$ cat config.mk
export PLATFORM = ihp-sg13g2
export DESIGN_NAME = rf_sequencer
export DESIGN_NICKNAME = d
export VERILOG_FILES = /design/src/rtl/rf_sequencer.sv
export SDC_FILE = /design/constraint.sdc
export NUM_CORES = 1
export LEC_CHECK = 0
export BUFFER_PORTS_ARGS = -buffer_cell sg13g2_buf_2
export CAP_MARGIN = 20
export CORE_MARGIN = 22
export CORE_UTILIZATION = 35
export CTS_CLUSTER_DIAMETER = 80
export DETAILED_ROUTE_END_ITERATION = 12
export GPL_ROUTABILITY_DRIVEN = 0
export PLACE_DENSITY = 0.5
export SLEW_MARGIN = 20
export SYNTH_ARGS = -nofsm -noshare
export SYNTH_HDL_FRONTEND = slang
export SYNTH_SLANG_ARGS = --single-unit
$ cat constraint.sdc
create_clock -name clk -period 2.1 [get_ports clk]
set_input_delay 0.21 -clock clk [delete_from_list [all_inputs] [get_ports clk]]
set_output_delay 0.21 -clock clk [all_outputs]
set_load 0.05 [all_outputs]
$ cat src/rtl/rf_sequencer.sv
// rf_sequencer: command-driven access controller for the 8x16 register file.
// Accepts one command at a time, performs the operand reads and the
// write-back as a short multi-cycle sequence, and returns the result with
// {N, Z, V} flags.
// Optional feature: define RF_SEQUENCER_SUB_EN to make opcode 100 a SUB.
// Without it, opcode 100 is illegal and no subtract logic is built.
module rf_sequencer #(
  parameter int W = 16
) (
  input  logic         clk,
  input  logic         reset_n,
  input  logic         cmd_valid,
  output logic         cmd_ready,
  input  logic [2:0]   cmd_op,
  input  logic [2:0]   cmd_rd,
  input  logic [2:0]   cmd_ra,
  input  logic [2:0]   cmd_rb,
  input  logic [W-1:0] cmd_imm,
  output logic         rsp_valid,
  input  logic         rsp_ready,
  output logic [W-1:0] rsp_data,
  output logic [2:0]   rsp_flags,
  output logic         rsp_err,
  output logic [2:0]   rf_writenum,
  output logic [2:0]   rf_readnum,
  output logic         rf_write,
  output logic [W-1:0] rf_data_in,
  input  logic [W-1:0] rf_data_out
);

  localparam logic [2:0] OP_LOAD = 3'b000;
  localparam logic [2:0] OP_MOV  = 3'b001;
  localparam logic [2:0] OP_ADD  = 3'b010;
  localparam logic [2:0] OP_READ = 3'b011;
`ifdef RF_SEQUENCER_SUB_EN
  localparam logic [2:0] OP_SUB  = 3'b100;
`endif

  typedef enum logic [2:0] {
    S_IDLE,
    S_RDA,
    S_RDB,
    S_WR,
    S_DONE
  } state_t;

  state_t         state, state_next;
  logic [2:0]     op_q, rd_q, ra_q, rb_q;
  logic [W-1:0]   imm_q, a_q, b_q;
  logic [W-1:0]   alu_res;
  logic           alu_v;
  logic           cmd_legal;

  // Decode which opcodes this build supports
  always_comb begin
    cmd_legal = 1'b0;
    case (cmd_op)
      OP_LOAD, OP_MOV, OP_ADD, OP_READ: cmd_legal = 1'b1;
`ifdef RF_SEQUENCER_SUB_EN
      OP_SUB:                           cmd_legal = 1'b1;
`endif
      default:                          cmd_legal = 1'b0;
    endcase
  end

  // Write-back value and signed overflow, computed only from latched fields
  always_comb begin
    alu_res = '0;
    alu_v   = 1'b0;
    case (op_q)
      OP_LOAD: alu_res = imm_q;
      OP_MOV:  alu_res = a_q;
      OP_ADD: begin
        alu_res = a_q + b_q;
        alu_v   = (a_q[W-1] == b_q[W-1]) && (alu_res[W-1] != a_q[W-1]);
      end
`ifdef RF_SEQUENCER_SUB_EN
      OP_SUB: begin
        alu_res = a_q - b_q;
        alu_v   = (a_q[W-1] != b_q[W-1]) && (alu_res[W-1] != a_q[W-1]);
      end
`endif
      default: begin
        alu_res = '0;
        alu_v   = 1'b0;
      end
    endcase
  end

  // State register; reset abandons any sequence so rf_write drops at once
  always_ff @(posedge clk or negedge reset_n) begin
    if (!reset_n) state <= S_IDLE;
    else          state <= state_next;
  end

  // Next state and all register-file / handshake outputs from state only
  always_comb begin
    state_next  = state;
    cmd_ready   = 1'b0;
    rsp_valid   = 1'b0;
    rf_write    = 1'b0;
    rf_writenum = 3'd0;
    rf_readnum  = 3'd0;
    rf_data_in  = '0;
    case (state)
      S_IDLE: begin
        cmd_ready = 1'b1;
        if (cmd_valid) begin
          if (!cmd_legal)           state_next = S_DONE;
          else if (cmd_op == OP_LOAD) state_next = S_WR;
          else                      state_next = S_RDA;
        end
      end
      S_RDA: begin
        rf_readnum = ra_q;
        if (op_q == OP_MOV)       state_next = S_WR;
        else if (op_q == OP_READ) state_next = S_DONE;
        else                      state_next = S_RDB;
      end
      S_RDB: begin
        rf_readnum = rb_q;
        state_next = S_WR;
      end
      S_WR: begin
        rf_write    = 1'b1;
        rf_writenum = rd_q;
        rf_data_in  = alu_res;
        state_next  = S_DONE;
      end
      S_DONE: begin
        rsp_valid = 1'b1;
        if (rsp_ready) state_next = S_IDLE;
      end
      default: state_next = S_IDLE;
    endcase
  end

  // Command fields, operands and the response registers
  always_ff @(posedge clk or negedge reset_n) begin
    if (!reset_n) begin
      op_q      <= 3'd0;
      rd_q      <= 3'd0;
      ra_q      <= 3'd0;
      rb_q      <= 3'd0;
      imm_q     <= '0;
      a_q       <= '0;
      b_q       <= '0;
      rsp_data  <= '0;
      rsp_flags <= 3'd0;
      rsp_err   <= 1'b0;
    end else begin
      case (state)
        S_IDLE: begin
          if (cmd_valid) begin
            op_q  <= cmd_op;
            rd_q  <= cmd_rd;
            ra_q  <= cmd_ra;
            rb_q  <= cmd_rb;
            imm_q <= cmd_imm;
            if (!cmd_legal) begin
              rsp_data  <= '0;
              rsp_flags <= 3'd0;
              rsp_err   <= 1'b1;
            end else begin
              rsp_err   <= 1'b0;
            end
          end
        end
        S_RDA: begin
          a_q <= rf_data_out;
          if (op_q == OP_READ) begin
            rsp_data  <= rf_data_out;
            rsp_flags <= {rf_data_out[W-1], (rf_data_out == '0), 1'b0};
          end
        end
        S_RDB: b_q <= rf_data_out;
        S_WR: begin
          rsp_data  <= alu_res;
          rsp_flags <= {alu_res[W-1], (alu_res == '0), alu_v};
        end
        default: ;
      endcase
    end
  end

endmodule

======== Word level (Yosys, flattened, before mapping) ========
Cells that the tools add are included.
word-level totals
  register bits after elaboration ......... 83
  output and inout port bits .............. 45
  word-level logic and storage cells ...... 64
cells by class
  add/sub/neg operators ................... 1
  eq/ne operators ......................... 16
  mux-type cells .......................... 25
  reduce and logical (&&, ||, !) cells .... 11
operators by type and width
  kind                                                             number
  16-bit one-hot mux with 3 select lines                           2
  16-bit two-way mux                                               4
  16-bit logical NOT                                               2
  3-bit two-way mux                                                9
  3-bit by 2-bit == test with 1-bit output, second input constant  6
  16-bit adder                                                     1
  3-bit one-hot mux with 5 select lines                            1
  3-bit by 1-bit == test with 1-bit output, second input constant  3
  3-bit logical NOT                                                3
  3-bit one-hot mux with 3 select lines                            1
  2-bit inequality test, second input constant                     4
  1-bit two-way mux                                                6
  3-bit one-hot mux with 2 select lines                            1
  2-bit AND reduction                                              2
  4-bit AND reduction                                              1
  4-bit OR reduction                                               1
  3-bit == test, second input constant                             1
  3-bit nonzero test                                               1
  2-bit two-way mux                                                1
  1-bit == test                                                    1
  1-bit logical AND                                                1
  1-bit inequality test                                            1

======== Logic depth before layout (Yosys ltp) ========
Gate-level depths: netlist (run 1).
  word-level depth ........................ 6
  gate-level depth with buffers ........... 13
  depth with buffers taken out ............ 10

======== Worst setup path before layout (run 1) ========
No wires, ideal clock.
  kind .................................... reg-to-reg
  start point ............................. reg a_q[7]
  end point ............................... reg rsp_data[15]
  library setup time ...................... 0.124 ns
  data arrival time ....................... 1.697 ns
  data required time ...................... 1.976 ns
  setup slack ............................. 0.279 ns
  cell stages (with the launch flop) ...... 14
  path buffers ............................ 3
  clock period less this slack ............ 1.821 ns
  cell sequence ........................... dfrbpq_1 -> buf_8 -> nor2_1 -> or4_1 -> nor3_2 -> a22oi_1 -> buf_4 -> nand3_1 -> and3_1 -> buf_8 -> mux2_2 -> nor3_2 -> a21oi_1 -> a21oi_1
between the ends
  word-level cells in the longest chain between the ends .. 3
ends and longest elaborated chain
  item                                    RTL line  source
  start, declared                         49        logic [W-1:0] imm_q, a_q, b_q;
  start signal, assigned                  170       a_q <= rf_data_out;
  16-bit adder                            74        alu_res = a_q + b_q;
  16-bit one-hot mux with 3 select lines  70        case (op_q)
  16-bit one-hot mux with 3 select lines  152       case (state)
  end signal, assigned                    172       rsp_data <= rf_data_out;
  end signal, assigned                    178       rsp_data <= alu_res;
  end, declared                           21        output logic [W-1:0] rsp_data,
Every way passes these cells.
A chain may end at the register's enable or synchronous reset.

======== Worst setup path in the final report (run 1) ========
  start point ............................. reg a_q[1]
  end point ............................... reg rsp_flags[1]
between the ends
  word-level cells in the longest chain between the ends .. 4
ends and longest elaborated chain
  item                                      RTL line  source
  16-bit adder                              74
  16-bit one-hot mux with 3 select lines *  70
  16-bit logical NOT *                      179       rsp_flags <= {alu_res[W-1], (alu_res == '0), alu_v};
  3-bit one-hot mux with 3 select lines *   152
  end signal, assigned                      173       rsp_flags <= {rf_data_out[W-1], (rf_data_out == '0), 1'b0};
  end signal, assigned                      179
  end, declared                             22        output logic [2:0] rsp_flags,
Every way passes the cells marked *; elsewhere a longest branch is shown, timed or not.

==> results.ini, run 1 <==
[route]
firstDrtPassIters=4
metal3_length_um=9714
metal2_length_um=11490
postRouteAntennaNets=0
via_count=4357
wl_per_cell_um=30.86
drt_wl_total_um=22160
route.metal4.wl_um=947
first_iter_violations=246
via_per_inst=6.068
drc=0

[global_route]
grt_first_pass_wirelength_um=32880
grt_overflow=0
grt_max_degree=17
grt_pass1_vias=4500
antenna_found_initial=0
grt_usage_pct=7.208

[timing]
grt_setup_unrepaired=yes
min_period_ns=2.091
drv_fanout=1
fmax_mhz=478.3
slew_violations=0
clock_skew_ns=0.003376
worst_pin_slew_ns=0.3157
setup-violations-final=0
max_slew_margin_pct=87.41
hold_violations=0
period_share_pct=99.55
setup_ws_ns=0.009376
fin_hold_ws_ns=0.06688

[worst_setup_path]
startpoint_type=flip-flop
end_kind=flip-flop
crit_path_max_fanout=4
crit_type=flip-flop to flip-flop
worstPathRequired_ns=2.29
worstPathArrival_ns=2.28

[floorplanning]
core_mm2=0.02455
start_util_pct=35.94
tap_cells=0
num_rows=41
io_pins=93
dieArea_mm2=0.04112
die_x_um=202.8
dieHeight_um=202.8

[status]
status=finished, violations left
violations=max-fanout violations

[flow_run]
maxCapViolCount=0

[yosys]
synth_nets=567
ys_top_cells_by_count=81 x dfrbpq_1, 67 x mux2_1, 52 x nor2_1, 38 x a21oi_1, 34 x nand2_1
synth.most_common_cell=dfrbpq_1
syn_inst=519
yosys.area.top_type=dfrbpq_1
syn_area_mm2=0.008823
synthDistinctLibCells=36
synthFlopType=dfrbpq_1
synth.area.top_cells=dfrbpq_1 45%, mux2_1 14%, nor2_1 4.3%
ys_ff_latch=81
synth_top_area_share_pct=44.98
synth-seq-area-share_pct=44.98
syn_avg_cell_area_um2=17.00
yosys_warnings=1

[cts]
cts.reportedPaths.clkPinSlew_ns=0.03
clock-sinks=81
clkLatencyLatePin_ns=0.30
cts_inserted_buffers=17
cts_tree=done
htreeDepth=4
cts_buffer_depth=2
clock-root-buffer=buf_8

[finish]
diodes=0
fin_cells=718
area_growth_pct=25.95
final_nets=753
layout-drive-gt1-share_pct=21.87
fin_util_pct=45.27
fillers=1519

[pwr]
peakVddDrop_mv=14.60
power_density_mw_per_mm2=817.1
leakage_nw=903.6
total_power_mw=9.081

[placed_design]
place_ws_ns=0.1173
dp_cells=633
hpwl_um=17220
port_buffers=92

[min_path]
hold_class=input port to flip-flop

## kinds of logic (layout without fill, tap and decap cells)
| group | Yosys count | in the layout | share of synthesized area, % |
|---|---|---|---|
| mux | 70 | 70 | 14.46 |
| compound gates | 104 | 104 | 12.13 |
| flops | 81 | 81 | 44.98 |
| simple gates | 185 | 185 | 18.76 |
| buf+inv | 58 | 257 | 6.231 |
| xor+xnor | 21 | 21 | 3.455 |
## final cells by class
cell class	count	area [um2]	share of cell area, %
Multi-Input combinational cell	380	4344	39.09
Sequential cell	81	3993	35.93
Timing Repair Buffer	208	1853	16.67
Clock buffer	17	749.3	6.743
Inverter	17	92.53	0.8327
Clock inverter	15	81.65	0.7347
## registers in the layout, summed over array words and instances, names as in the netlist
name and cells:
rsp_flags 2, state 3, b_q 16, rb_q 3, op_q 3, a_q 16, rsp_data 16, ra_q 3
imm_q 16, rd_q 3
## placed cells by master (no fill, tap or decap), types with 9 or more instances in the layout
cell | Yosys | routed
a21oi_1 | 38 | 37
a221oi_1 | 10 | 10
a22oi_1 | 16 | 16
and2_1 | 22 | 16
buf_1 | 27 | 110
buf_16 | 0 | 16
buf_2 | 1 | 86
buf_8 | 7 | 12
dfrbpq_1 | 81 | 67
dfrbpq_2 | 0 | 14
inv_1 | 17 | 32
mux2_1 | 67 | 67
nand2_1 | 34 | 34
nand3_1 | 13 | 13
nor2_1 | 52 | 48
nor3_1 | 14 | 13
o21ai_1 | 30 | 30
xnor2_1 | 12 | 12
xor2_1 | 9 | 9
## what timing repair did
item / 4_1_cts / 5_1_grt
setup buffers: 19 / 35
resized for setup: 16 / 38
setup endpoints to repair: 8 / 13
pin swaps: 13 / 25
hold buffers: 0 / 0
## power breakdown
group | internal, mW | total (mW) | switching, mW
sequential | 3.18 | 3.62 | 0.444
combinational | 1.67 | 3.75 | 2.07
clock | 1.16 | 1.71 | 0.550
total | 6.01 | 9.08 | 3.07
## layer usage
layer | track usage, % | share of wire, % | up-vias
Metal4 | 0 | 4.3 | 0
Metal2 | 17.79 | 52 | 1971
Metal1 | - | - | 2270
Metal5 | 0 | 0 | -
Metal3 | 11.70 | 44 | 116
## path summary, 6_finish.rpt
path	end	depth (start not counted)	slack (ns)	start
max	rsp_flags[1]	17	0.009	a_q[1]
min reg2reg	rsp_data[8]	2	0.30	rsp_data[8]
min	state[2]	2	0.07	rsp_ready
min in group asynchronous	rb_q[0]	1	0.13	reset_n
max in group asynchronous	b_q[5]	3	1.39	reset_n
max reg2reg	rsp_flags[1]	17	0.009	a_q[1]
## per-stage QoR
step	setup TNS (ns)	area, um2
after floorplan	0	8823
after global placement	0	9662
after detailed placement	0	9662
after CTS	-0.01350	10690
after global routing	-1.001	11110
final	0	11110
## worst max-delay path: stages, from the launching register on
cell and delay (ns):
dfrbpq_2 0.19, a22oi_1 0.10, buf_1 0.09, buf_1 0.06
buf_1 0.07, buf_1 0.07, buf_1 0.07, buf_1 0.06
buf_1 0.06, nor2_1 0.13, nor4_1 0.09, a221oi_1 0.12
a21o_1 0.18, nand3_1 0.09, or4_1 0.17, or3_1 0.16
nor4_2 0.13, a21o_1 0.12
No activity file was read; power rests on OpenSTA's default activity.
==> inputs of run 2 (changes only) <==
Settings changed: BUFFER_PORTS_ARGS -buffer_cell sg13g2_buf_2 to -buffer_cell sg13g2_buf_4, CORE_UTILIZATION 35 to 48, GPL_ROUTABILITY_DRIVEN 0 to unset, PLACE_DENSITY 0.5 to 0.67.
==> run 2 against run 1 <==
Effect of this change:
- the flow finishes with violations (max-fanout violations, negative setup slack)
- setup slack got worse by 0.046 ns
- clock-buffer cell count unchanged
- clock skew rose by 0.0071 ns
- register-to-register slack gained 0.18 ns
- sequential cell count did not move
- global-route usage grew 1.4 points
- core utilization rose by 16 points
- sequential power hardly changed
- clock power shrank 40%
- wire length shrank 8.4%
- critical endpoint is now rf_data_in[8]
- combinational power about the same
==> results.ini, run 2 (synthesis results as in run 1) <==
[finish]
fin_util_pct=61.11
area_growth_pct=24.04
post-route-cell-area_mm2=0.01094
final_cell_mix=84 x buf_4, 78 x buf_1, 67 x mux2_1
layout-drive-gt1-share_pct=22.45
final_nets=721
final_common_cell=buf_4
diodes=0
fillers=899

[worst_setup_path]
rrSetupSlack_ns=0.19
worstPathArrival_ns=1.93
worstPathRequired_ns=1.89
path_buf_inv=1
startpoint_type=flip-flop
cp_top_family=compound AO/OA/AOI/OAI gates
crit_path_max_fanout=5
slowest_stage=a221oi_1
crit_top_cell=a221oi_1
crit_path_max_incr_delay_ns=0.20
end_kind=output pin
r2r_end=rsp_flags[1]
ff2ff_path_depth=13
r2r-start=a_q[1]
cp_cell_sequence=a22oi_1 -> nor3_2 -> a221oi_1 -> a221oi_1 -> nor4_2 -> a21oi_2 -> xnor2_1 -> o21ai_1 -> and2_1 -> buf_8
crit_type=flip-flop to output pin

[pwr]
power_density_mw_per_mm2=769.9
intPower_mw=5.504
clockPowerShare_pct=12.2
leakage_nw=517.6
total_power_mw=8.426
peakVddDrop_mv=8.531
netSwitchingPower_mw=2.921
switching_share_pct=34.67
pwr-share-seq_pct=43.2
pwr-share-comb_pct=44.6

[route]
route.metal4.wl_um=830
via_count=4407
via_per_inst=6.424
drc=0
metal2_length_um=10620
drt_wl_total_um=20300
postRouteAntennaNets=0
metal3_length_um=8806
firstDrtPassIters=5
wl_per_cell_um=29.59
first_iter_violations=189

[floorplanning]
io_pins=93
num_rows=35
dieArea_mm2=0.03225
die_x_um=179.6
tap_cells=0
core_mm2=0.01791
dieHeight_um=179.6
start_util_pct=49.27

[timing]
hold_violations=0
clock_skew_ns=0.01048
min_period_ns=2.137
drv_fanout=1
setup-violations-final=1
period_share_pct=101.8
setup_ws_ns=-0.03683
fmax_mhz=468.0
worst_pin_slew_ns=0.3400
max_slew_margin_pct=86.44
slew_violations=0
grt_setup_unrepaired=yes

[global_route]
grt_overflow=0
grt_usage_pct=8.652
grt_pass1_vias=4385
top_usage_layer=Metal2
grt_max_degree=17
grt.metal2_usage_pct=22.00
antenna_found_initial=0
globalRoutemetal4Util_pct=0.1290
grt_first_pass_wirelength_um=30920
grt_util_metal3_pct=13.49

[flow_run]
maxCapViolCount=0

[placed_design]
port_buffers=92
gp_congestion=0.5574
hpwl_um=15940
place_ws_ns=0.1060
placed_cell_area_mm2=0.01008

[cts]
cts.reportedPaths.clkPinSlew_ns=0.03
cts_buffer_depth=2
htreeDepth=4
clkLatencyLatePin_ns=0.34
cts_hold_buf=0
clock-sinks=81
cts_tree=done
cts_inserted_buffers=17
clock-root-buffer=buf_4

[min_path]
hold_class=input port to flip-flop
holdCritStartpoint=rsp_ready
min_to=state[2]
min_path_cells=2

[status]
status=finished, violations left
violations=max-fanout violations, negative setup slack

## run 2: through the flow
stage	TNS (ns)	hold WS [ns]	instances
final	-0.03683	0.04054	686
after global routing	-1.033	0.01672	686
after CTS	-0.05516	0.02650	674
after detailed placement	0	0.2957	620
after global placement	0	0.2955	620
after floorplan	0	0.2920	519
## run 2: area by class of cell
| class | count | area [um2] | share of cell area [%] |
|---|---|---|---|
| flip-flops and latches | 81 | 3997 | 36.52 |
| clock buffers | 17 | 391.9 | 3.581 |
| inverters | 17 | 92.53 | 0.8455 |
| repair buffers | 176 | 2052 | 18.75 |
| clock inverters | 15 | 81.65 | 0.7460 |
| multi-input cells | 380 | 4329 | 39.56 |
## run 2: power groups by stage
stage,combinational [mW],sequential (mW),clock [mW]
after CTS,3.67,3.65,1.05
after detailed placement,3.49,3.65,0
after global routing,4.08,3.72,1.12
after global placement,3.44,3.63,0
after floorplan,2.62,3.68,0
final,3.75,3.64,1.03
## run 2: worst max-delay path by stage
stage / start / to / slack [ns] / cells past startpoint
detailed placement: a_q[5] / rf_data_in[13] / 0.11 / 10
finish: a_q[1] / rf_data_in[8] / -0.04 / 10
global route: a_q[1] / rf_data_in[8] / -0.16 / 10
CTS: b_q[1] / rf_data_in[8] / -0.04 / 10
global placement: a_q[5] / rf_data_in[13] / 0.18 / 10
floorplan: a_q[7] / rsp_data[15] / 0.28 / 13
## run 2: repair_timing
| item | in CTS | in global routing |
|---|---|---|
| resized for setup | 23 | 13 |
| pin swaps | 20 | 14 |
| setup buffers | 22 | 12 |
| setup endpoints to repair | 8 | 10 |
## run 2: routing by layer
layer | vias up | share of wire, %
Metal5 | - | 0.18
Metal4 | 4 | 4.1
Metal3 | 147 | 43
Metal2 | 2050 | 52
Metal1 | 2206 | -
==> inputs of run 3 (changes only) <==
Settings changed: ABC_CLOCK_PERIOD_IN_PS set to 2000.
Clock period 2.1 ns to 2 ns, I/O delays scaled along.
==> run 3 against run 2 <==
Effect of this change:
- sequential share of layout area is 0.96 points lower
- highest routed layer unchanged
- wire length increased by 2.8%
- clock power rose by 6%
- clock-buffer cell count stayed put
- the run still ends with max-fanout violations, negative setup slack unresolved
- sequential power up 4%
- core utilization increased by 1.7 points
- setup slack got worse by 0.12 ns
- first-iteration DRC count rose by 64%
- largest cell class unchanged
- die area unchanged
- cell area is 2.7% higher
==> results.ini, run 3 (synthesis results as in run 1) <==
[status]
status=finished, violations left
violations=max-fanout violations, negative setup slack

[timing]
clock_skew_ns=0.01065
setup_tns_ns=-0.9258
slew_violations=0
worst_pin_slew_ns=0.4129
fmax_mhz=463.0
setup_ws_ns=-0.1597
min_period_ns=2.160
drv_fanout=1
hold_violations=0
grt_setup_unrepaired=yes
setup-violations-final=12
period_share_pct=108.0
max_slew_margin_pct=83.53

[global_route]
grt_usage_pct=8.961
grt_first_pass_wirelength_um=31970
grt_max_degree=17
grt_pass1_vias=4579
antenna_found_initial=0
grt_overflow=0

[finish]
post-route-cell-area_mm2=0.01124
final_common_cell=buf_1
fillers=907
layout-drive-gt1-share_pct=23.39
fin_cells=714
area_growth_pct=27.39
diodes=0
final_cell_mix=100 x buf_1, 82 x buf_4, 67 x mux2_1
final_nets=749

[route]
wl_per_cell_um=29.23
postRouteAntennaNets=0
firstDrtPassIters=4
via_count=4496
drc=0
via_per_inst=6.297
first_iter_violations=310
drt_wl_total_um=20870

[floorplanning]
core_mm2=0.01791
dieArea_mm2=0.03225
tap_cells=0
io_pins=93
start_util_pct=49.27
die_x_um=179.6
num_rows=35
dieHeight_um=179.6

[worst_setup_path]
crit_type=flip-flop to output pin
crit_path_max_fanout=4
end_kind=output pin
startpoint_type=flip-flop
worstPathArrival_ns=1.96
worstPathRequired_ns=1.80

[cts]
cts_tree=done
cts_inserted_buffers=17
clkLatencyLatePin_ns=0.34
clock-root-buffer=buf_4
htreeDepth=4
cts.reportedPaths.clkPinSlew_ns=0.04
clock-sinks=81
cts_buffer_depth=2

[pwr]
power_density_mw_per_mm2=808.8
peakVddDrop_mv=16.07
total_power_mw=9.091
leakage_nw=501.2

[min_path]
hold_class=input port to flip-flop

[flow_run]
maxCapViolCount=0

[placed_design]
gp_congestion=0.5583
port_buffers=92
hpwl_um=15890
dp_cells=627
placed_cell_area_mm2=0.01014

run 3: cell count changes in the layout (fill, tap and decap cells not counted):
| cell | change |
|---|---|
| and2_1 | -3 |
| and2_2 | +3 |
| buf_1 | +22 |
| buf_2 | +3 |
| buf_4 | -2 |
| buf_8 | +3 |
| dlygate4sd3_1 | +2 |
| nor2_1 | -5 |
| nor2_2 | +5 |
| nor4_1 | -1 |
| nor4_2 | +1 |
run 3: final timing paths:
path	startpoint	end	slack [ns]	cells after the start
setup / recovery	b_q[1]	rf_data_in[9]	-0.16	11
min in group asynchronous	reset_n	rb_q[1]	0.08	1
hold / removal	rf_data_out[10]	b_q[10]	0.04	3
setup reg to reg	b_q[1]	rsp_flags[1]	-0.01	13
hold reg to reg	rsp_data[4]	rsp_data[4]	0.31	2
max in group asynchronous	reset_n	imm_q[11]	1.36	3
run 3: repair_timing:
| action | 4_1_cts | 5_1_grt |
|---|---|---|
| resized for setup | 35 | 14 |
| setup buffers | 50 | 15 |
| hold buffers | 0 | 2 |
| pin swaps | 26 | 20 |
| setup endpoints to repair | 9 | 15 |
| endpoints found under the hold margin | 0 | 2 |
run 3: area by class of cell:
type / instances / area, um2 / area share, %
clock buffers: 17 / 391.9 / 3.487
clock inverters: 15 / 81.65 / 0.7264
inverters: 17 / 92.53 / 0.8232
multi-input cells: 380 / 4364 / 38.82
flip-flops and latches: 81 / 3997 / 35.56
repair buffers: 204 / 2313 / 20.58
run 3: report_power, final:
group          internal [mW]  switching, mW
Combinational           1.96           2.27
Clock                  0.626          0.466
Sequential              3.33          0.439
run 3: worst max-delay path: stages, from the launching register on:
cell	delay [ns]
dfrbpq_2	0.19
a22oi_1	0.13
nor3_2	0.08
a221oi_1	0.23
a221oi_1	0.16
nor4_2	0.17
a21oi_2	0.10
buf_1	0.09
mux2_1	0.13
o21ai_1	0.09
and2_1	0.15
buf_8	0.09
run 3: stage by stage:
| stage | worst slack, ns | util, % | hold WS (ns) |
|---|---|---|---|
| floorplan | 0.1794 | - | 0.2820 |
| global placement | 0.07564 | 56.65 | 0.2945 |
| detailed placement | 0.0005302 | 56.65 | 0.2964 |
| CTS | -0.1176 | 62.03 | 0.02000 |
| global route | -0.3168 | 62.77 | 0.005910 |
| finish | -0.1597 | 62.77 | 0.04371 |
run 3: per-layer routing:
metal,GRT usage [%],up-vias,share of wire [%],wire (um)
Metal5,0,-,0.0048,1
Metal1,-,2256,-,-
Metal4,0.1720,2,4.6,960
Metal2,23.02,2075,52,10900
Metal3,13.77,163,43,9013
